<file path="config.mk">
export PLATFORM = asap7
export DESIGN_NAME = i2s_tx_slot
export DESIGN_NICKNAME = d
export VERILOG_FILES = /design/src/rtl/i2s_pkg.sv /design/src/rtl/i2s_frame_buf.sv /design/src/rtl/i2s_tx_slot.sv
export SDC_FILE = /design/constraint.sdc
export NUM_CORES = 1
export LEC_CHECK = 0
export ABC_AREA = 1
export CAP_MARGIN = 30
export CORE_MARGIN = 2.5
export CORE_UTILIZATION = 34
export CORNER = BC
export CTS_CLUSTER_SIZE = 40
export DETAILED_ROUTE_END_ITERATION = 10
export DONT_BUFFER_PORTS = 1
export HOLD_SLACK_MARGIN = 2.0
export SLEW_MARGIN = 0
export SYNTH_ARGS = -nofsm -noshare
export SYNTH_HDL_FRONTEND = slang
export SYNTH_SLANG_ARGS = --single-unit
</file>
<file path="constraint.sdc">
# times in ps, capacitances in fF
create_clock -name sclk_i -period 370 [get_ports sclk_i]
set_input_delay 74 -clock sclk_i [delete_from_list [all_inputs] [get_ports sclk_i]]
set_output_delay 74 -clock sclk_i [all_outputs]
set_load 10 [all_outputs]
</file>
<file path="src/rtl/i2s_pkg.sv">
// i2s_pkg: shared types and helpers for the slot-configurable I2S transmitter.
//   i2s_mode_e - framing: I2S_PHILIPS (data lags ws by one sclk) or I2S_LJ.
//   i2s_cnt_w  - width of the frame bit counter for a given slot width.
package i2s_pkg;

  typedef enum logic {
    I2S_PHILIPS = 1'b0,
    I2S_LJ      = 1'b1
  } i2s_mode_e;

  // Counter spans both slots: 0 .. 2*slot_w-1.
  function automatic int i2s_cnt_w(input int slot_w);
    return $clog2(2 * slot_w);
  endfunction

endpackage

</file>
<file path="src/rtl/i2s_frame_buf.sv">
// i2s_frame_buf: one-entry holding register between the sample stream and
// the serialiser.
//   clk_i  - bit clock, state updates on the falling edge
//   rst_i  - synchronous active-high reset, empties the entry
//   push_i - write data_i (accepted handshake)
//   pop_i  - frame load takes the entry; push_i on the same edge refills it
//   full_o - entry holds an unread pair
//   data_o - held pair
module i2s_frame_buf #(
  parameter int WIDTH = 32
) (
  input  logic             clk_i,
  input  logic             rst_i,
  input  logic             push_i,
  input  logic             pop_i,
  input  logic [WIDTH-1:0] data_i,
  output logic             full_o,
  output logic [WIDTH-1:0] data_o
);

  logic             full_q, full_d;
  logic [WIDTH-1:0] data_q, data_d;

  always_comb begin
    full_d = full_q;
    data_d = data_q;
    if (pop_i) full_d = 1'b0;
    // Push wins over pop so a pair written on the load edge stays buffered.
    if (push_i) begin
      full_d = 1'b1;
      data_d = data_i;
    end
  end

  always_ff @(negedge clk_i) begin
    if (rst_i) begin
      full_q <= 1'b0;
      data_q <= '0;
    end else begin
      full_q <= full_d;
      data_q <= data_d;
    end
  end

  assign full_o = full_q;
  assign data_o = data_q;

endmodule

</file>
<file path="src/rtl/i2s_tx_slot.sv">
// i2s_tx_slot: I2S / left-justified stereo transmitter with configurable
// sample and slot widths, ready/valid input, underrun flag and mute.
//   sclk_i      - bit clock; all state changes on its falling edge
//   rst_i       - synchronous active-high reset
//   left_i/right_i, valid_i, ready_o - sample pair stream
//   mute_i      - frame loaded as zeros (stream still consumed)
//   ws_o        - word select, 0 = left slot, 1 = right slot
//   sdata_o     - serial data, MSB first, padding bits are 0
//   underrun_o  - one-cycle pulse when a frame load finds the buffer empty
module i2s_tx_slot
  import i2s_pkg::*;
#(
  parameter int        DATA_W          = 16,
  parameter int        SLOT_W          = 16,
  parameter i2s_mode_e MODE            = I2S_PHILIPS,
  parameter bit        UNDERRUN_REPEAT = 1'b0
) (
  input  logic              sclk_i,
  input  logic              rst_i,
  input  logic [DATA_W-1:0] left_i,
  input  logic [DATA_W-1:0] right_i,
  input  logic              valid_i,
  output logic              ready_o,
  input  logic              mute_i,
  output logic              ws_o,
  output logic              sdata_o,
  output logic              underrun_o
);

  localparam int                 CNT_W    = i2s_cnt_w(SLOT_W);
  localparam logic [CNT_W-1:0]   LAST_CNT = CNT_W'(2 * SLOT_W - 1);
  localparam logic [CNT_W-1:0]   SLOT_CNT = CNT_W'(SLOT_W);

  typedef struct packed {
    logic [DATA_W-1:0] left;
    logic [DATA_W-1:0] right;
  } frame_t;

  // Bit transmitted at frame position pos of frame f (left-justified in slot).
  function automatic logic slot_bit(input frame_t f, input logic [CNT_W-1:0] pos);
    logic [DATA_W-1:0] s;
    logic [CNT_W-1:0]  i;
    logic              b;
    if (pos < SLOT_CNT) begin
      s = f.left;
      i = pos;
    end else begin
      s = f.right;
      i = pos - SLOT_CNT;
    end
    b = 1'b0;
    if (int'(i) < DATA_W) begin
      s = s << i;
      b = s[DATA_W-1];
    end
    return b;
  endfunction

  logic [CNT_W-1:0] cnt_q, cnt_d;
  frame_t           frame_q, frame_d;   // active frame being shifted out
  frame_t           last_q, last_d;     // last unmuted pair taken from buffer
  logic             ws_q, ws_d;
  logic             sdata_q, sdata_d;
  logic             ur_q, ur_d;

  logic             load_cycle;
  logic             push;
  logic             buf_full;
  frame_t           in_frame;
  frame_t           buf_frame;
  frame_t           nxt_frame;

  assign load_cycle = (cnt_q == LAST_CNT);
  assign ready_o    = !rst_i && (!buf_full || load_cycle);
  assign push       = valid_i && ready_o;
  assign in_frame   = '{left: left_i, right: right_i};

  i2s_frame_buf #(
    .WIDTH ($bits(frame_t))
  ) u_buf (
    .clk_i  (sclk_i),
    .rst_i  (rst_i),
    .push_i (push),
    .pop_i  (load_cycle),
    .data_i (in_frame),
    .full_o (buf_full),
    .data_o (buf_frame)
  );

  always_comb begin
    cnt_d     = load_cycle ? '0 : cnt_q + CNT_W'(1);
    frame_d   = frame_q;
    last_d    = last_q;
    ur_d      = 1'b0;
    nxt_frame = '0;
    if (load_cycle) begin
      ur_d = !buf_full;
      if (buf_full) begin
        nxt_frame = buf_frame;
        last_d    = buf_frame;
      end else if (UNDERRUN_REPEAT) begin
        nxt_frame = last_q;
      end
      frame_d = mute_i ? '0 : nxt_frame;
    end
    ws_d = (cnt_d >= SLOT_CNT);
    // Philips lags by one bit: the position one behind cnt_d is cnt_q, still
    // read from the old frame, so the previous right LSB lands on count 0.
    if (MODE == I2S_LJ) sdata_d = slot_bit(frame_d, cnt_d);
    else                sdata_d = slot_bit(frame_q, cnt_q);
  end

  always_ff @(negedge sclk_i) begin
    if (rst_i) begin
      cnt_q   <= '0;
      frame_q <= '0;
      last_q  <= '0;
      ws_q    <= 1'b0;
      sdata_q <= 1'b0;
      ur_q    <= 1'b0;
    end else begin
      cnt_q   <= cnt_d;
      frame_q <= frame_d;
      last_q  <= last_d;
      ws_q    <= ws_d;
      sdata_q <= sdata_d;
      ur_q    <= ur_d;
    end
  end

  assign ws_o       = ws_q;
  assign sdata_o    = sdata_q;
  assign underrun_o = ur_q;

endmodule

</file>
==> results of run 1 <==
==> cells by family (layout without fill, tap and decap cells) <==
logic type	Yosys count	in the layout	share of synthesized area
flops	72	72	0.425
compound gates	95	95	0.238
buf+inv	46	67	0.0791
simple gates	114	114	0.258
==> routing by layer <==
layer	GRT usage	part of all wire
M2	0.0912	0.42
M3	0.0706	0.44
M4	0.0268	0.096
M5	0.0166	0.048
M6	0	0
M7	0	0
==> layout make-up <==
class / instances / area, um2
Fill cell: 653 / 84.6
Multi-Input combinational cell: 209 / 24.5
Sequential cell: 72 / 21.0
Timing Repair Buffer: 30 / 3.22
Tap cell: 86 / 2.51
Clock buffer: 14 / 2.22
Inverter: 21 / 0.991
Clock inverter: 2 / 0.146
==> stage by stage <==
| step | util | hold slack (ps) | total power [mW] | cell area, um2 | setup TNS (ps) |
|---|---|---|---|---|---|
| final | 0.392 | 43.2 | 0.630 | 54.6 | -96.0 |
| after global routing | 0.392 | 44.5 | 0.645 | 54.6 | -121 |
| after CTS | 0.392 | 43.1 | 0.634 | 54.5 | -101 |
| after detailed placement | 0.371 | 42.9 | 0.372 | 51.6 | -8.12 |
| after global placement | 0.371 | 42.7 | 0.372 | 51.6 | -7.03 |
| after floorplan | - | 41.5 | 0.375 | 49.6 | -127 |
==> power by group <==
group	leakage (nW)	internal, mW	switching (mW)
logic	20.0	0.0219	0.0340
registers	11.9	0.303	0.00339
clock network	2.05	0.160	0.108
total	33.9	0.485	0.145
==> worst max-delay path by stage <==
stage	depth (start not counted)	end	slack, ps	startpoint
4_1_cts	5	ready_o	-63	cnt_q[0]
6_report	5	ready_o	-62	cnt_q[0]
2_1_floorplan	6	ready_o	-44	cnt_q[0]
5_1_grt	5	ready_o	-69	cnt_q[0]
3_3_place_gp	5	ready_o	-7	cnt_q[0]
3_5_place_dp	5	ready_o	-8	cnt_q[0]
==> registers in the layout (all words and copies together), names as in the netlist <==
| register | cells |
|---|---|
| cnt_q | 5 |
| frame_q | 32 |
| sdata_o | 1 |
| u_buf.data_o | 32 |
| u_buf.full_o | 1 |
| underrun_o | 1 |
==> layout by cell type (no fill, tap or decap), types with 3 or more instances in the layout <==
master,count
DFFLQNx1,70
OAI21x1,39
OR2x2,34
NAND3x1,34
OAI22x1,32
NOR2x1,27
BUFx3,21
INVx1,18
AOI21x1,13
NAND2x1,10
BUFx4,10
AO21x1,7
BUFx6f,7
INVx3,4
OA21x2,4
AND3x1,3
==> repair_timing <==
item                       in CTS  in global routing
pin swaps                       1                  1
setup endpoints to repair       4                  4
resized for setup              10                  0
cloned                          1                  0
setup buffers                   2                  1
==> worst register-to-register path, stage delays in order (launching register included) <==
cell      delay, ps
DFFLQNx2         50
NOR2x2           11
AND3x4           21
NAND2x2           7
BUFx3            13
BUFx3            12
BUFx3            14
NAND2x1          12
BUFx6f           24
OAI22x1          20
==> qor.yml, run 1 <==
yosys:
  synth-main-ff-cell: "DFFLQNx1"
  seq_area_frac_synth: 0.425
  yosysMostFrequentCell: "DFFLQNx1"
  synth-seq-cells: 72
  synth_cell_types: 24
  ys_warn_count: 1
  synth_commonest_cells: "72 x DFFLQNx1, 39 x OAI21x1, 34 x NAND3x1, 34 x OR2x2, 32 x OAI22x1"
  netlist_top_cells_area: "DFFLQNx1 42%, NAND3x1 11%, OAI22x1 9.4%, OAI21x1 9.2%, OR2x2 6.0%"
  synth_area_per_cell_um2: 0.151
  synth_top_area_share: 0.425
  synth_area_leader_cell: "DFFLQNx1"
  synthesis.nets: 363
  async_flop_share: 0
  synth_cells: 327
  synth_area_um2: 49.4
setup_path:
  cp_num_buf_inv: 1
  crit_type: "register to output pin"
  cpPeakStageDelay_ps: 50
  crit_path_start_kind: "register"
  cp_top_family: "flip-flops"
  r2r_start: "cnt_q[0]"
  r2r_cells: 9
  crit_arrival_ps: 358
  crit_chain: "NOR2x2 > AND3x4 > NAND2x2 > AOI21x1 > BUFx6f"
  crit_fanout: 2
  r2r_end: "frame_q[13]"
  end_kind: "output pin"
  cpMaxStageDelayCell: "DFFLQNx2"
  required_ps: 296
  rrSetupSlack_ps: 174
clock_network:
  clkLatencyLatePin_ps: 50
  clock_path_buffers: 2
  cts_made_buffers: 9
  cts-root-buf: "BUFx4"
  htreeDepth: 3
  cts_hold_buf: 0
  cts_tree: "done"
  cts.reportedPaths.clkPinSlew_ps: 17
  cts_sinks: 72
drt:
  vias: 2770
  drt_iter0_drc: 33
  wl_m4_um: 89
  drc: 0
  ant_nets: 0
  routedWlPerCell_um: 2.13
  vias_per_cell: 6.38
  wirelength_m2_um: 387
  routed_wirelength_um: 924
  m3_length_um: 403
  dr.pass1.iters: 4
hold_path:
  min_delay_worst_endpoint: "frame_q[9]"
  holdPathStages: 1
  min-delay-start: "frame_q[9]"
  hp-class: "register to register"
timing:
  clock_skew_ps: 3.09
  finalSetupViolations: 4
  tightest_slew_ps: 56.8
  hold_viol: 0
  worst_slack_ps: -61.8
  rsz0062_at_grt: "yes"
  report.final.slew_viol_count: 0
  max_slew_margin: 0.822
place:
  port_buffers: 0
  place_ws_ps: -8.12
  gp_congestion: 0.538
  dp.cells: 414
  dp_hpwl_um: 686
finish:
  areaGrowthSynthToFinish_pct: 10.5
  n_antenna_cell: 0
  fin_cells: 434
  fin_nets: 379
  drive_gt1_frac: 0.270
floorplan:
  rows: 43
  chipWidth_um: 17.1
  die_h_um: 17.1
  core_um2: 139
  die_area_um2: 291
  io_pins: 40
  initial_core_util: 0.355
global_route:
  grt_max_degree: 37
  grt_pass1_vias: 2769
  grt_pass1_wl_um: 1470
  grt.overflow.total: 0
  grt_usage: 0.0415
pwr:
  p_per_area_nw_per_um2: 11500
  power.leakage_nw: 33.9
  vdd_ir_drop_max_mv: 3.84
status:
  outcome: "finished, violations left"
  violations: "setup timing"
flow_run:
  cap_violations: 0
(Power assumes the default switching activity.)
==> run 2: changes to the inputs <==
- CELL_PAD_IN_SITES_DETAIL_PLACEMENT: default -> 1
- CELL_PAD_IN_SITES_GLOBAL_PLACEMENT: default -> 2
- PLACE_DENSITY_LB_ADDON: default -> 0.1
==> qor.yml, run 2 (same netlist as run 1, synthesis figures left out) <==
floorplan:
  rows: 43
  chipWidth_um: 17.1
  initial_core_util: 0.355
  die_h_um: 17.1
  io_pins: 40
  core_um2: 139
  die_area_um2: 291
drt:
  routed_wirelength_um: 970
  dr.pass1.iters: 4
  wl_m4_um: 79
  m3_length_um: 432
  drc: 0
  wirelength_m2_um: 412
  drt_iter0_drc: 26
  vias: 2734
  routedWlPerCell_um: 2.27
  vias_per_cell: 6.39
  ant_nets: 0
clock_network:
  htreeDepth: 3
  cts_tree: "done"
  cts.reportedPaths.clkPinSlew_ps: 16
  cts-root-buf: "BUFx4"
  cts_made_buffers: 9
  clock_path_buffers: 2
  clkLatencyLatePin_ps: 49
  cts_hold_buf: 0
  cts_sinks: 72
setup_path:
  cpPeakStageDelay_ps: 50
  crit_chain: "NOR2x2 > AND3x4 > NAND2x2 > AOI21x1 > BUFx6f"
  path_depth: 5
  cp_top_family: "flip-flops"
  required_ps: 296
  end_kind: "output pin"
  cp_num_buf_inv: 1
  crit_type: "register to output pin"
  r2r_cells: 9
  r2r_start: "cnt_q[0]"
  crit_fanout: 3
  crit_arrival_ps: 356
  crit_path_start_kind: "register"
  cpMaxStageDelayCell: "DFFLQNx2"
  r2r_end: "u_buf.data_o[6]"
  rrSetupSlack_ps: 174
hold_path:
  hp-class: "register to register"
  holdPathStages: 1
  min-delay-start: "frame_q[5]"
  min_delay_worst_endpoint: "frame_q[5]"
pwr:
  vdd_ir_drop_max_mv: 3.49
  p_per_area_nw_per_um2: 11600
  power.leakage_nw: 33.3
global_route:
  grt_max_degree: 37
  grt_usage: 0.0431
  grt_pass1_vias: 2767
  grt.overflow.total: 0
  grt_pass1_wl_um: 1530
place:
  dp.cells: 411
  gp_congestion: 0.531
  port_buffers: 0
  dp_hpwl_um: 726
finish:
  final_common_cell: "DFFLQNx1"
  areaGrowthSynthToFinish_pct: 9.59
  fillCellCount: 778
  drive_gt1_frac: 0.257
  fin_nets: 373
  n_antenna_cell: 0
  fin_cells: 428
  layout_common_cells: "70 x DFFLQNx1, 39 x OAI21x1, 34 x OR2x2, 34 x NAND3x1, 32 x OAI22x1"
timing:
  worst_slack_ps: -59.9
  hold_viol: 0
  report.final.slew_viol_count: 0
  clock_skew_ps: 2.92
  max_slew_margin: 0.821
  whs_ps: 43.2
  finalSetupViolations: 4
  tightest_slew_ps: 57.2
  rsz0062_at_grt: "yes"
status:
  outcome: "finished, violations left"
  violations: "setup timing"
flow_run:
  cap_violations: 0
## run 2: cell count changes in the layout (fill, tap and decap cells not counted), sizes merged
cell | before | now
BUF | 44 | 38
## run 2: per-layer routing
layer	up-vias	global-route usage	part of all wire
M7	-	0	0
M6	0	0	0
M5	0	0.0155	0.047
M4	34	0.0276	0.081
M3	84	0.0769	0.45
M2	1491	0.0919	0.42
M1	1125	-	-
## run 2: timing repair
item,CTS,global route
setup endpoints to repair,4,4
pin swaps,1,0
resized for setup,6,0
setup buffers,1,0
## run 2: layout make-up
class / instances / area, um2 / area share
inverters: 21 / 0.991 / 0.0183
multi-input cells: 209 / 24.5 / 0.453
repair buffers: 24 / 2.80 / 0.0517
clock buffers: 14 / 2.17 / 0.0401
well taps: 86 / 2.51 / 0.0463
clock inverters: 2 / 0.146 / 0.00269
flip-flops and latches: 72 / 21.0 / 0.388
## run 2: worst max-delay path by stage
| stage | from | to | slack [ps] |
|---|---|---|---|
| 4_1_cts | cnt_q[0] | ready_o | -61 |
| 5_1_grt | cnt_q[0] | ready_o | -66 |
| 2_1_floorplan | cnt_q[0] | ready_o | -44 |
| 6_report | cnt_q[0] | ready_o | -60 |
| 3_3_place_gp | cnt_q[0] | ready_o | -6 |
| 3_5_place_dp | cnt_q[0] | ready_o | -6 |
## run 2: where the power goes
part / internal, mW / switching, mW
combinational: 0.0219 / 0.0340
clock: 0.157 / 0.107
sequential: 0.303 / 0.00346
total: 0.482 / 0.145
## run 2: metrics by stage
| stage | setup TNS [ps] | setup slack, ps | power [mW] | instance area, um2 | utilization |
|---|---|---|---|---|---|
| 3_3_place_gp | -5.97 | -5.97 | 0.373 | 51.6 | 0.371 |
| 3_5_place_dp | -11.7 | -6.31 | 0.373 | 51.6 | 0.371 |
| 6_report | -87.4 | -59.9 | 0.627 | 54.2 | 0.389 |
| 4_1_cts | -95.4 | -61.3 | 0.634 | 54.2 | 0.389 |
| 5_1_grt | -111 | -66.5 | 0.644 | 54.2 | 0.389 |
| 2_1_floorplan | -127 | -44.5 | 0.375 | 49.6 | - |
==> run 3: changes to the inputs <==
--- a/constraint.sdc
+++ b/constraint.sdc
@@ -4,2 +4,2 @@
 set_output_delay 74 -clock sclk_i [all_outputs]
-set_load 10 [all_outputs]
+set_load 2 [all_outputs]
==> qor.yml, run 3 (same netlist as run 1, synthesis figures left out) <==
status:
  outcome: "finished, violations left"
  violations: "setup timing"
pwr:
  p_switching_mw: 0.132
  seqPwrFrac: 0.566
  vdd_ir_drop_max_mv: 2.82
  p_clk_frac: 0.334
  switching_share: 0.244
  internal_power_mw: 0.409
  p_per_area_nw_per_um2: 10200
  power.total_mw: 0.542
  combPwrFrac: 0.100
  power.leakage_nw: 32.0
finish:
  fillCellCount: 769
  final_area_um2: 53.0
  fin_cells: 427
  final_common_cell: "DFFLQNx1"
  fin_nets: 373
  n_antenna_cell: 0
  layout_common_cells: "70 x DFFLQNx1, 39 x OAI21x1, 34 x OR2x2, 34 x NAND3x1, 32 x OAI22x1"
  areaGrowthSynthToFinish_pct: 7.35
  drive_gt1_frac: 0.249
setup_path:
  cp_num_buf_inv: 0
  setup.worst_path.start: "cnt_q[0]"
  crit_fanout: 3
  crit_path_start_kind: "register"
  cpMaxStageDelayCell: "DFFLQNx2"
  crit_chain: "NOR2x2 > AND3x4 > NAND2x2 > AOI21x1"
  required_ps: 296
  end_kind: "output pin"
  cp_top_family: "flip-flops"
  r2r_start: "cnt_q[1]"
  crit_arrival_ps: 343
  crit_type: "register to output pin"
  cpPeakStageDelay_ps: 50
clock_network:
  cts_hold_buf: 0
  clkLatencyLatePin_ps: 48
  cts.reportedPaths.clkPinSlew_ps: 15
  cts-root-buf: "BUFx4"
  cts_made_buffers: 9
  htreeDepth: 3
  clock_path_buffers: 2
  cts_tree: "done"
  cts_sinks: 72
timing:
  max_slew_margin: 0.786
  worst_slack_ps: -46.7
  tightest_slew_ps: 68.5
  report.final.slew_viol_count: 0
  finalSetupViolations: 2
  rsz0062_at_grt: "yes"
  whs_ps: 43.8
  clock_skew_ps: 2.91
  hold_viol: 0
floorplan:
  die_area_um2: 291
  die_h_um: 17.1
  chipWidth_um: 17.1
  initial_core_util: 0.355
  io_pins: 40
  rows: 43
  core_um2: 139
global_route:
  grt_pass1_wl_um: 1510
  grt_max_degree: 37
  grt_usage: 0.0432
  grt_pass1_vias: 2794
  grt.overflow.total: 0
place:
  port_buffers: 0
  dp.cells: 412
  dpl_cell_area_um2: 51.5
  dp_hpwl_um: 723
  gp_congestion: 0.545
  place_ws_ps: 3.30
drt:
  ant_nets: 0
  vias_per_cell: 6.36
  routedWlPerCell_um: 2.26
  drt_iter0_drc: 48
  dr.pass1.iters: 3
  vias: 2714
  routed_wirelength_um: 963
  drc: 0
flow_run:
  cap_violations: 0
hold_path:
  min-delay-start: "frame_q[21]"
  hp-class: "register to register"
[run 3: metrics by stage]
step / utilization / setup TNS, ps
4_1_cts: 0.381 / -70.9
3_5_place_dp: 0.370 / 0
5_1_grt: 0.381 / -81.1
3_3_place_gp: 0.370 / 0
6_report: 0.381 / -65.6
2_1_floorplan: - / -121
[run 3: worst paths after layout]
check	cells past startpoint	endpoint	slack (ps)
worst max-delay path	4	ready_o	-47
worst min-delay path	1	frame_q[21]	44
worst max register to register	7	u_buf.data_o[20]	178
worst min register to register	1	frame_q[21]	44
[run 3: power groups by stage]
stage	logic [mW]	clock network (mW)	registers, mW
after floorplan	0.0568	0	0.317
after global placement	0.0546	0	0.316
after detailed placement	0.0549	0	0.316
after CTS	0.0551	0.186	0.307
after global routing	0.0572	0.196	0.307
final	0.0541	0.181	0.307
[run 3: area by class of cell]
type / count / area [um2] / area share
inverter: 21 / 0.933 / 0.0176
tap: 86 / 2.51 / 0.0473
timing repair buffer: 24 / 2.62 / 0.0495
clock buffer: 15 / 1.44 / 0.0272
multi-input combinational: 209 / 24.5 / 0.462
sequential: 72 / 21.0 / 0.396
[run 3: per-layer routing]
layer  track usage  routed length [um]  vias up  share of wire
M1               -                   -     1124              -
M2          0.0894                 393     1478           0.41
M3          0.0784                 437       71           0.45
M4          0.0246                  76       41          0.079
M5          0.0200                  56        0          0.058
M6               0                   0        0              0
M7               0                   0        -              0
[run 3: timing repair]
item / in CTS / in global routing
resized for setup: 4 / 0
endpoints found under the setup margin: 2 / 2
cloned: 0 / 0
pin swaps: 2 / 0
setup buffers: 0 / 0
